--- src/rtl/seq_mult_worker_pkg.sv ---
// Shared encodings for the start/busy/done task handshake between block controllers and workers.
package seq_mult_worker_pkg;

    typedef enum logic [3:0] {
        IDLE   = 4'b0000,
        FINISH = 4'b0001,
        BUSY   = 4'b0010
    } state_t;

    function automatic logic state_is_busy(state_t s);
        return s == BUSY;
    endfunction

    function automatic logic state_is_done(state_t s);
        return s == FINISH;
    endfunction

    // Iteration counter needs to hold WIDTH-1 and the post-increment WIDTH.
    function automatic int cnt_width(int w);
        return $clog2(w) + 1;
    endfunction

endpackage

--- src/rtl/seq_mult_worker_if.sv ---
// Task handshake bundle: the controller drives request/operands/ack, the worker returns status/result.
interface seq_mult_worker_if #(
    parameter int WIDTH = 8
) ();
    logic                   start;
    logic [WIDTH-1:0]       a;
    logic [WIDTH-1:0]       b;
    logic                   ack;
    logic                   busy;
    logic                   done;
    logic [2*WIDTH-1:0]     product;

    modport master (
        output start, a, b, ack,
        input  busy, done, product
    );

    modport slave (
        input  start, a, b, ack,
        output busy, done, product
    );
endinterface

--- src/rtl/seq_mult_worker.sv ---
// Unsigned shift-add multiplier acting as a task worker, one multiplier bit per cycle.
// Latency: WIDTH cycles from the accepting edge to done; fixed, no early exit.
// Backpressure: done/product held until ack; start ignored unless idle.
module seq_mult_worker
    import seq_mult_worker_pkg::*;
#(
    parameter int WIDTH = 8
) (
    input  logic             clk,
    input  logic             rst,
    seq_mult_worker_if.slave bus
);

    localparam int            CW       = cnt_width(WIDTH);
    localparam logic [CW-1:0] CNT_LAST = CW'(WIDTH - 1);

    state_t               state;
    state_t               state_nxt;
    logic [2*WIDTH-1:0]   mcand;
    logic [2*WIDTH-1:0]   acc;
    logic [2*WIDTH-1:0]   addend;
    logic [WIDTH-1:0]     mplier;
    logic [CW-1:0]        cnt;
    logic                 accept;
    logic                 last;

    assign accept = (state == IDLE) && bus.start;
    assign last   = (state == BUSY) && (cnt == CNT_LAST);
    assign addend = mplier[0] ? mcand : '0;

    always_comb begin
        state_nxt = IDLE;
        case (state)
            IDLE:    state_nxt = bus.start ? BUSY : IDLE;
            BUSY:    state_nxt = last ? FINISH : BUSY;
            FINISH:  state_nxt = bus.ack ? IDLE : FINISH;
            default: state_nxt = IDLE;
        endcase
    end

    always_ff @(posedge clk or posedge rst) begin
        if (rst) begin
            state <= IDLE;
        end else begin
            state <= state_nxt;
        end
    end

    // acc doubles as the result register, so product survives IDLE until the next accept.
    always_ff @(posedge clk or posedge rst) begin
        if (rst) begin
            mcand  <= '0;
            mplier <= '0;
            acc    <= '0;
            cnt    <= '0;
        end else if (accept) begin
            mcand  <= {{WIDTH{1'b0}}, bus.a};
            mplier <= bus.b;
            acc    <= '0;
            cnt    <= '0;
        end else if (state == BUSY) begin
            acc    <= acc + addend;
            mcand  <= mcand << 1;
            mplier <= mplier >> 1;
            cnt    <= cnt + CW'(1);
        end
    end

    assign bus.busy    = state_is_busy(state);
    assign bus.done    = state_is_done(state);
    assign bus.product = acc;

    a_busy_done_excl: assert property (@(posedge clk) disable iff (rst)
        !(bus.busy && bus.done));

    a_cnt_in_range: assert property (@(posedge clk) disable iff (rst)
        (state == BUSY) |-> (cnt <= CNT_LAST));

endmodule

--- src/flat_wrapper.sv ---
// flat-port wrapper written by rule: the top's interface ports become plain ports
module seq_mult_worker_flat import seq_mult_worker_pkg::*;
#(
    parameter int WIDTH = 8
)
  (clk, rst, bus_start, bus_a, bus_b, bus_ack, bus_busy, bus_done, bus_product);
  seq_mult_worker_if #(.WIDTH(WIDTH)) bus_i ();
  input  logic clk;
  input  logic rst;
  input wire logic [$bits(bus_i.start)-1:0] bus_start;
  input wire logic [$bits(bus_i.a)-1:0] bus_a;
  input wire logic [$bits(bus_i.b)-1:0] bus_b;
  input wire logic [$bits(bus_i.ack)-1:0] bus_ack;
  output wire logic [$bits(bus_i.busy)-1:0] bus_busy;
  output wire logic [$bits(bus_i.done)-1:0] bus_done;
  output wire logic [$bits(bus_i.product)-1:0] bus_product;
  assign bus_i.start = bus_start;
  assign bus_i.a = bus_a;
  assign bus_i.b = bus_b;
  assign bus_i.ack = bus_ack;
  assign bus_busy = bus_i.busy;
  assign bus_done = bus_i.done;
  assign bus_product = bus_i.product;
  seq_mult_worker #(.WIDTH(WIDTH)) u_core (.clk(clk), .rst(rst), .bus(bus_i));
endmodule
--- config.mk ---
export PLATFORM = asap7
export DESIGN_NAME = seq_mult_worker_flat
export DESIGN_NICKNAME = d
export VERILOG_FILES = /design/src/rtl/seq_mult_worker_pkg.sv /design/src/rtl/seq_mult_worker_if.sv /design/src/rtl/seq_mult_worker.sv /design/src/flat_wrapper.sv
export SDC_FILE = /design/constraint.sdc
export NUM_CORES = 1
export LEC_CHECK = 0
export BUFFER_PORTS_ARGS = -buffer_cell BUFx2_ASAP7_75t_R
export CAP_MARGIN = 20
export CORE_ASPECT_RATIO = 0.75
export CORE_UTILIZATION = 25
export CORNER = TC
export CTS_CLUSTER_DIAMETER = 30
export CTS_CLUSTER_SIZE = 16
export DETAILED_ROUTE_END_ITERATION = 8
export PLACE_DENSITY_LB_ADDON = 0.2
export SLEW_MARGIN = 20
export SYNTH_ARGS = -nofsm -noshare
export SYNTH_HDL_FRONTEND = slang
export SYNTH_SLANG_ARGS = --single-unit
--- constraint.sdc ---
# times in ps, capacitances in fF
create_clock -name clk -period 556 [get_ports clk]
set_input_delay 83.4 -clock clk [delete_from_list [all_inputs] [get_ports clk]]
set_output_delay 83.4 -clock clk [all_outputs]
set_load 1 [all_outputs]
# After elaboration in Yosys (flattened, before gate mapping)
# Index checks and enable logic that the tools add are counted.
# W data, S select, Z words.
# totals
ff_bits,48
latchBits,0
ramBits,0
romBits,0
inputBits,20
output_inout_bits,18
elab_cells,27
mem_count,0
# op_classes
add_sub_neg,2
n_mul,0
n_div,0
n_lt_le_gt_ge,0
n_eq_ne,3
n_shift,0
muxes,13
n_bitwise,0
n_reduce_logical,4
# op_table
cell,count
$mux W16,5
$add A16 B16 Y16,1
$mux W8,2
$pmux W4 S3,1
$mux W4,2
$add A4 B1 Y4 const B,1
$eq A4 B1 Y1 const B,1
$eq A4 B2 Y1 const B,1
$eq A4 B3 Y1 const B,1
$logic_not A4 Y1,1
$mux W2,2
$logic_and A1 B1 Y1,2
$reduce_bool A2 Y1,1
$mux W1,1

# Logic depth before layout (Yosys ltp)
# Gate-level depths: netlist (run 1).
# logic_depth
ltp_word,4
mapped_depth,16

# Least setup slack after synthesis (run 1)
# OpenSTA, ideal clock, no wires.
# synth_path
kind,register -> register
start,register u_core.mplier[0]
end,"register u_core.acc[14], in the netlist u_core.bus.product[14]"
arrival_ps,534.2
required_time_ps,547.5
setup_slack_ps,13.3
path_stages_with_launch,16
n_path_buf,5
period_less_slack_ps,542.7
path_cell_list,DFFASRHQNx1 -> BUFx6f -> BUFx3 -> BUFx3 -> BUFx2 -> BUFx2 -> OR2x2 -> NOR2x1 -> FAx1 -> AOI211x1 -> AOI22x1 -> AO21x1 -> AOI211x1 -> AND4x1 -> OR5x1 -> OA211x2
# synth_between
elab_chain_cells,4
# synth_lines
element,line_no,source
from (decl),seq_mult_worker.sv:22,logic [WIDTH-1:0] mplier;
from (signal assigned),seq_mult_worker.sv:58,mplier <= bus.b;
from (signal assigned),seq_mult_worker.sv:64,mplier <= mplier >> 1;
$mux W16,seq_mult_worker.sv:29,assign addend = mplier[0] ? mcand : '0;
$add A16 B16 Y16,seq_mult_worker.sv:62,acc <= acc + addend;
$mux W16,seq_mult_worker.sv:61,end else if (state == BUSY) begin
$mux W16,seq_mult_worker.sv:56,end else if (accept) begin
to (signal assigned),seq_mult_worker.sv:62,
to (decl),seq_mult_worker.sv:20,logic [2*WIDTH-1:0] acc;
# No other way between the ends. The select of a mux whose other input is x is not followed.
# A chain may end at the register's enable or synchronous reset.

# Worst setup path after layout (run 1)
# layout_path
start,register u_core.mplier[0]
end,"register u_core.acc[15], in the netlist u_core.bus.product[15]"
# Same word-level chain as after synthesis.

==> results of run 1 <==
worst max-delay path, delay by kind of cell, from the launching register on:
| family | cells | cell delay [ps] |
|---|---|---|
| buffers and inverters | 1 | 39 |
| and+or+nand+nor | 2 | 89 |
| DFF | 1 | 73 |
| xor gates and xnor gates | 1 | 28 |
| AOI/OAI and AO/OA | 5 | 167 |
state kept, by name (all words and copies together), names as in the netlist:
register and count:
u_core.mcand 16, u_core.state 2, u_core.bus.product 16, u_core.cnt 4, u_core.mplier 8
final cells by class:
class / count / share of cell area
Tap cell: 94 / 0.0456
Tie cell: 46 / 0.0335
Multi-Input combinational cell: 296 / 0.535
Clock buffer: 6 / 0.0119
Sequential cell: 46 / 0.290
Inverter: 37 / 0.0274
Timing Repair Buffer: 42 / 0.0531
Clock inverter: 2 / 0.00315
metrics by stage:
stage	hold WS, ps	cell area, µm²	power (W)
floorplan	62.6	56.7	0.000648
global placement	67.9	59.2	0.000687
detailed placement	69.3	59.2	0.000689
CTS	37.9	60.1	0.000752
global route	34.2	60.1	0.000783
finish	39.2	60.1	0.000747
worst paths after layout:
path / from / to / slack (ps) / depth (start not counted)
hold reg to reg: u_core.mcand[11] / u_core.mcand[12] / 66 / 1
setup / recovery: u_core.mplier[0] / u_core.bus.product[15] / 114 / 9
max in group asynchronous: rst / u_core.bus.product[8] / 444 / 2
min in group asynchronous: rst / u_core.mplier[1] / 68 / 2
setup reg to reg: u_core.mplier[0] / u_core.bus.product[15] / 114 / 9
hold / removal: bus_b[7] / u_core.mplier[7] / 39 / 2
logic make-up (layout without fill, tap and decap cells):
logic type,after synthesis,count (layout)
xor gates and xnor gates,22,22
AOI/OAI and AO/OA,130,130
DFF,46,46
and+or+nand+nor,135,135
other,1,46
buffers and inverters,80,87
adders and majority gates,9,9
Yosys cell counts (all sizes together) (6+ instances only):
cell type,instances
OA21,21
OAI21,25
AND3,18
DFFASRHQN,46
MAJ,8
AOI21,6
NAND2,9
OA211,6
OR3,26
NOR2,26
AND2,7
BUF,43
AO221,6
XNOR2,21
OR2,24
AO21,38
AO32,13
INV,37
OR4,11
power by group:
group,switching [W],total [W],internal (W),leakage (nW)
clock network,0.0000368,0.0000628,0.0000260,1.13
logic,0.000226,0.000450,0.000224,33.2
registers,0.0000830,0.000235,0.000152,7.56
total,0.000346,0.000747,0.000401,41.9
layer usage:
| layer | track usage | vias to the layer above | routed length, µm |
|---|---|---|---|
| M1 | - | 1535 | - |
| M2 | 0.147 | 2400 | 618 |
| M3 | 0.104 | 185 | 583 |
| M4 | 0.0178 | 21 | 82 |
| M5 | 0.00569 | 0 | 15 |
| M6 | 0 | 0 | 0 |
| M7 | 0 | - | 0 |
==> flow_summary.yaml, run 1 <==
outcome:
  status: "finished, final reports clean"
critical_path:
  cp-end-kind: "flop"
  critical-path-max-stage-delay_ps: 73
  worstSetupPathType: "reg2reg"
  path_common_cell: "OA21x2"
  crit_chain: "BUFx6f, NOR3x1, OR4x1, OA33x2, OA21x2, OA22x2, OA21x2, XNOR2x2, AO21x2"
  crit_path_max_fanout: 62
  cp-start-kind: "flop"
  crit_arrival_ps: 485
  crit_required_ps: 599
  slowest_stage: "DFFASRHQNx1"
floorplan:
  start_util: 0.254
  die_area_um2: 283
  ioPinCount: 38
  std_cell_rows: 47
  coreArea_um2: 216
  chipWidth_um: 19.1
  die_h_um: 14.8
cells_and_area:
  nNetsFinal: 495
  final_layout_size_suffix_gt1_frac: 0.309
  area_growth_pct: 9.83
  layout_common_cells: "46 x DFFASRHQNx1, 46 x TIEHIx1, 37 x AO21x1, 37 x BUFx2, 35 x INVx1"
  n_antenna_cell: 0
  final_core_util: 0.279
  stdcell_count: 569
  multi_input_area_um2: 32.2
  regArea_um2: 17.4
  fillers: 1033
placement:
  post-place-ws_ps: 126
  io_buffers: 37
  place_inst: 561
  gp_congestion: 0.547
  hpwlAfterDp_um: 898
worst_hold_path:
  hold_path_class: "in2reg"
sta:
  finalSetupTns_ps: 0
  slew_headroom: 0.316
  final-max-slew-violation-count: 0
  fin_skew_ps: 5.40
  hold_violations: 0
  setup_slack_ps: 114
  rsz0062_at_grt: "false"
  tightest_slew_ps: 219
  post-route-period-util: 0.795
  fmax_ghz: 2.26
  period_minus_slack_ps: 442
  final-setup-viol-count: 0
cts:
  cts_tree: "built"
  cts-root-buf: "BUFx4"
  clock_sinks: 46
  clk_path_buf_depth: 2
  cts_setup_buffers: 0
  hold_buffers: 0
  cts_resized: 0
  worstSkewPairLatency_ps: 61
  cts_made_buffers: 5
  cts_max_level: 2
  clk_pin_slew_ps: 29
logic_synthesis:
  synth-compound-area-share: 0.270
  yosys.area.top_type: "DFFASRHQNx1"
  synth_xor_xnor_area_share: 0.0647
  ys_ff_latch: 46
  syn-cell-area_um2: 54.7
  ys.flop_type: "DFFASRHQNx1"
  synthesis.instances: 423
  synthTopCellsByArea: "DFFASRHQNx1 32%, AO21x1 5.9%, XNOR2x2 5.9%"
  ys_async_sr_fraction: 1.00
  synth_fa_ha_area_frac: 0.0229
  yosys.area_share.simple: 0.230
  synth_top_area_share: 0.319
  ys_types: 42
  synth_comb_area_leader: "compound AO/OA/AOI/OAI gates"
  ys.warnings.count: 1
  synth-seq-area-share: 0.319
  syn_avg_cell_area_um2: 0.129
power_and_ir_drop:
  p_leak_nw: 41.9
  power_per_cell_area_nw_per_um2: 12400
  ir_drop_mv: 2.60
grt:
  grt_pass1_wl_mm: 2.02
  grt_max_degree: 63
  overflow: 0
  grt_pass1_vias: 3720
  grt_usage: 0.0565
route:
  vias: 4141
  wl_per_cell_um: 2.28
  vias_per_cell: 7.28
  drt-total-wl_mm: 1.30
  drtIter0Drc: 107
  drc: 0
  dr.pass1.iters: 4
  detail-route-antenna-nets: 0
job:
  drv_cap: 0
Power figures use the tool's default switching activity.
==> run 2, diff against run 1 <==
- clock period: 556 -> 365 ps (I/O delays scaled with it)
==> flow_summary.yaml, run 2 (synthesis results as in run 1) <==
sta:
  fin_skew_ps: 4.67
  slew_headroom: 0.324
  final-setup-viol-count: 10
  setup_slack_ps: -27.1
  post-route-period-util: 1.07
  tightest_slew_ps: 216
  final-max-slew-violation-count: 0
  hold_violations: 0
  rsz0062_at_grt: "true"
  period_minus_slack_ps: 392
  fmax_ghz: 2.55
cts:
  clock_sinks: 46
  cts_max_level: 2
  clk_path_buf_depth: 2
  worstSkewPairLatency_ps: 61
  cts_tree: "built"
  cts_made_buffers: 5
  clk_pin_slew_ps: 29
  hold_buffers: 0
  cts-root-buf: "BUFx4"
critical_path:
  crit_path_max_fanout: 23
  cp-end-kind: "flop"
  timing.rr.start: "u_core.mplier[0]"
  worstSetupPathType: "reg2reg"
  cp-start-kind: "flop"
  r2r_cells: 10
  crit_arrival_ps: 439
  cp-startpoint: "u_core.mplier[0]"
  crit_required_ps: 412
  r2r_end: "u_core.bus.product[15]"
  reg2reg_slack_ps: -27
power_and_ir_drop:
  ir_drop_mv: 4.29
  design_power_total_w: 0.00126
  power_per_cell_area_nw_per_um2: 19100
  p_leak_nw: 52.3
cells_and_area:
  layout_common_cells: "59 x BUFx3, 46 x DFFASRHQNx1, 46 x TIEHIx1, 37 x AO21x1, 37 x BUFx2"
  area_growth_pct: 21.0
  nNetsFinal: 556
  final_common_cell: "BUFx3"
  n_antenna_cell: 0
  final_layout_size_suffix_gt1_frac: 0.394
route:
  wl_per_cell_um: 2.14
  vias_per_cell: 6.92
  drc: 0
  drtIter0Drc: 196
  drt-total-wl_mm: 1.35
  vias: 4362
  dr.pass1.iters: 4
  detail-route-antenna-nets: 0
grt:
  grt_max_degree: 47
  overflow: 0
  grt_pass1_wl_mm: 2.11
  grtUsagem4: 0.0174
  use_m3: 0.111
  gr-usage-m2: 0.148
  grt_busiest_layer: "M2"
  grt_pass1_vias: 4060
  grt_usage: 0.0589
worst_hold_path:
  hold_path_class: "in2reg"
  hp-start: "bus_a[0]"
  holdPathStages: 2
  hold_end: "u_core.mcand[0]"
placement:
  hpwlAfterDp_um: 993
  io_buffers: 37
  gp_congestion: 0.546
  post-place-ws_ps: -31.4
floorplan:
  start_util: 0.254
  ioPinCount: 38
  chipWidth_um: 19.1
  die_h_um: 14.8
  die_area_um2: 283
  std_cell_rows: 47
  coreArea_um2: 216
outcome:
  status: "complete, but fails checks"
  violations: "negative setup slack"
job:
  drv_cap: 0
run 2: cell types whose count changed in the layout (fill, tap and decap cells not counted):
cell,change
OR2x2,-1
NOR2x1,-3
NOR2x2,+3
BUFx4,+1
BUFx6f,+3
OR2x6,+1
BUFx12f,+2
BUFx3,+55
run 2: per-layer routing:
layer	wire (µm)	share of wire
M2	633	0.47
M3	615	0.46
M4	82	0.061
M5	18	0.013
M6	0	0
M7	0	0
run 2: area by class of cell:
type                       instances  area [µm²]
tap                               94        2.74
clock inverter                     2       0.190
sequential                        46        17.4
timing repair buffer             103        9.07
fill                            1071         150
inverter                          37        1.65
multi-input combinational        296        32.5
tie                               46        2.01
clock buffer                       6       0.714
run 2: timing repair:
item                       CTS  global route
setup buffers                4             1
resized for setup            4             2
cloned                       0             1
hold endpoints to repair     0             0
setup endpoints to repair    8            10
pin swaps                   17             6
run 2: worst max path at each step:
stage                                        end  slack (ps)  cells past startpoint
after floorplan           u_core.bus.product[14]        -106                     15
after global placement    u_core.bus.product[14]         -31                     11
after detailed placement  u_core.bus.product[14]         -31                     11
after CTS                 u_core.bus.product[12]         -25                     13
after global routing      u_core.bus.product[12]         -38                     13
final                     u_core.bus.product[15]         -27                     10
run 2: worst max-delay path: stages (launching register included):
cell	delay (ps)
DFFASRHQNx1	67
BUFx3	29
BUFx12f	23
OA21x2	29
OR4x1	36
OA33x2	47
OA21x2	29
OA22x2	31
OA21x2	28
XNOR2x2	29
AO21x2	20
run 2: stage by stage:
step,hold slack [ps],instance area (µm²),TNS (ps),utilization,instances
after floorplan,62.6,57.6,-459,-,468
after global placement,67.1,64.4,-121,0.298,616
after detailed placement,68.7,64.4,-132,0.298,616
after CTS,8.05,66.0,-110,0.306,628
after global routing,5.58,66.3,-235,0.307,630
final,9.63,66.3,-136,0.307,630
run 2: power by group:
group,internal [W],total (W),switching (W)
clock,0.0000395,0.0000960,0.0000565
sequential,0.000231,0.000314,0.0000828
combinational,0.000438,0.000855,0.000417
total,0.000708,0.00126,0.000557
==> run 3, diff against run 2 <==
--- a/config.mk
+++ b/config.mk
@@ -14,4 +14,5 @@
 export CTS_CLUSTER_SIZE = 16
 export DETAILED_ROUTE_END_ITERATION = 8
+export GPL_TIMING_DRIVEN = 0
 export PLACE_DENSITY_LB_ADDON = 0.2
 export SLEW_MARGIN = 20
==> constraint.sdc (replaced) <==
# times in ps, capacitances in fF
create_clock -name clk -period 420 [get_ports clk]
set_input_delay 42 -clock clk [delete_from_list [all_inputs] [get_ports clk]]
set_output_delay 42 -clock clk [all_outputs]
set_load 1 [all_outputs]
==> flow_summary.yaml, run 3 (synthesis results as in run 1) <==
outcome:
  status: "complete, but fails checks"
  violations: "negative setup slack"
critical_path:
  timing.rr.start: "u_core.mplier[0]"
  reg2reg_slack_ps: -6
  worstSetupPathType: "reg2reg"
  cp-start-kind: "flop"
  critical-path-max-stage-delay_ps: 65
  slowest_stage: "DFFASRHQNx1"
  cp-startpoint: "u_core.mplier[0]"
  crit_arrival_ps: 485
  crit_buf_inv: 4
  path_delay_family: "simple AND/OR/NAND/NOR gates"
  crit_required_ps: 479
  path_common_cell: "BUFx6f"
  crit_chain: "BUFx6f, BUFx12f, OR2x6, NOR2x2, FAx1, BUFx3, OR4x1, OA21x2, AO21x1, AOI211x1, BUFx6f, NOR3x1, OR5x1, OA211x2"
  cp-end-kind: "flop"
  crit_path_max_fanout: 4
placement:
  place_inst: 601
  io_buffers: 37
  gp_congestion: 0.543
  hpwlAfterDp_mm: 1.11
cells_and_area:
  nNetsFinal: 558
  multi_input_area_um2: 32.4
  stdcell_count: 632
  layout_common_cells: "74 x BUFx2, 46 x DFFASRHQNx1, 46 x TIEHIx1, 37 x AO21x1, 35 x INVx1"
  n_antenna_cell: 0
  fillers: 1035
  regArea_um2: 17.4
  final_common_cell: "BUFx2"
  area_growth_pct: 20.9
  final_layout_size_suffix_gt1_frac: 0.394
route:
  detail-route-antenna-nets: 0
  vias: 4559
  drtIter0Drc: 102
  dr.pass1.iters: 4
  drt-total-wl_mm: 1.50
  vias_per_cell: 7.21
  wl_per_cell_um: 2.37
  drc: 0
cts:
  worstSkewPairLatency_ps: 63
  clk_pin_slew_ps: 34
  cts_max_level: 2
  clock_sinks: 46
  clk_path_buf_depth: 2
  cts-root-buf: "BUFx4"
  cts_tree: "built"
  cts_made_buffers: 5
floorplan:
  chipWidth_um: 19.1
  std_cell_rows: 47
  start_util: 0.254
  coreArea_um2: 216
  ioPinCount: 38
  die_area_um2: 283
  die_h_um: 14.8
power_and_ir_drop:
  swShare: 0.461
  p_leak_nw: 50.4
  p_switching_w: 0.000500
  ir_drop_mv: 3.10
  pwr-share-clk: 0.076
  combPwrFrac: 0.706
  internal_power_w: 0.000585
  power_per_cell_area_nw_per_um2: 16400
  power_frac_seq: 0.218
sta:
  final-max-slew-violation-count: 0
  hold-worst-slack_ps: 2.64
  fmax_ghz: 2.35
  fin_skew_ps: 5.54
  post-route-period-util: 1.01
  final-setup-viol-count: 2
  setup_slack_ps: -6.09
  tightest_slew_ps: 91.2
  period_minus_slack_ps: 426
  hold_violations: 0
  slew_headroom: 0.715
  rsz0062_at_grt: "true"
grt:
  grt_usage: 0.0649
  grt_pass1_wl_mm: 2.27
  overflow: 0
  grt_pass1_vias: 4058
  grt_max_degree: 18
worst_hold_path:
  hold_path_class: "in2reg"
  hp-start: "bus_ack"
job:
  drv_cap: 0
==> run 3: changes by cell type in the layout (fill, tap and decap cells not counted), sizes merged <==
cell,change
BUF,+1
CKINVDC,+1
==> run 3: final timing paths <==
kind / to / cells past startpoint
setup / recovery: u_core.bus.product[14] / 14
hold / removal: u_core.state[0] / 3
setup reg to reg: u_core.bus.product[14] / 14
hold reg to reg: u_core.mplier[2] / 2
max in group asynchronous: u_core.mcand[15] / 4
min in group asynchronous: u_core.mplier[1] / 3
==> run 3: timing repair <==
action	CTS	global route
endpoints found under the hold margin	20	3
pin swaps	8	6
endpoints found under the setup margin	5	5
resized for setup	1	4
gates cloned	1	0
setup buffers	11	5
hold buffers	6	3
==> run 3: worst reg2reg max path, stage by stage (launching register included) <==
cell and delay [ps]:
DFFASRHQNx1 65, BUFx6f 24, BUFx12f 19, OR2x6 27, NOR2x2 11, FAx1 23, BUFx3 27, OR4x1 32
OA21x2 24, AO21x1 28, AOI211x1 19, BUFx6f 23, NOR3x1 16, OR5x1 47, OA211x2 39
==> run 3: through the flow <==
stage                util  setup TNS [ps]  instance area [µm²]  setup WS [ps]  total power (W)
floorplan               -            -161                 57.6          -50.9         0.000881
CTS                 0.303           -4.71                 65.4          -2.57          0.00108
detailed placement  0.294            -387                 63.5           -107          0.00100
global route        0.307           -38.1                 66.2          -19.7          0.00113
finish              0.307           -7.54                 66.2          -6.09          0.00108
global placement    0.292            -381                 63.0           -106         0.000999
==> run 3: power by group through the flow <==
stage	Sequential [W]	Combinational (W)	Clock, W
2_1_floorplan	0.000236	0.000646	0
3_3_place_gp	0.000241	0.000758	0
3_5_place_dp	0.000241	0.000764	0
4_1_cts	0.000237	0.000759	0.0000833
5_1_grt	0.000241	0.000806	0.0000883
6_report	0.000237	0.000766	0.0000820
==> run 3: layer usage <==
metal  track usage  up-vias  wire [µm]
M5         0.00509        0         17
M2           0.172     2616        711
M3           0.121      252        667
M4          0.0162       28         99
M7               0        -          0
M6               0        0          0
M1               -     1663          -
==> run 3: area by class of cell <==
type | instances | share of cell area
plain buffers | 40 | 0.0518
clock buffers | 5 | 0.00771
tie cells | 46 | 0.0304
well taps | 94 | 0.0414
inverters | 37 | 0.0249
flip-flops and latches | 46 | 0.264
repair buffers | 65 | 0.0822
multi-input cells | 296 | 0.490
clock inverters | 3 | 0.00837
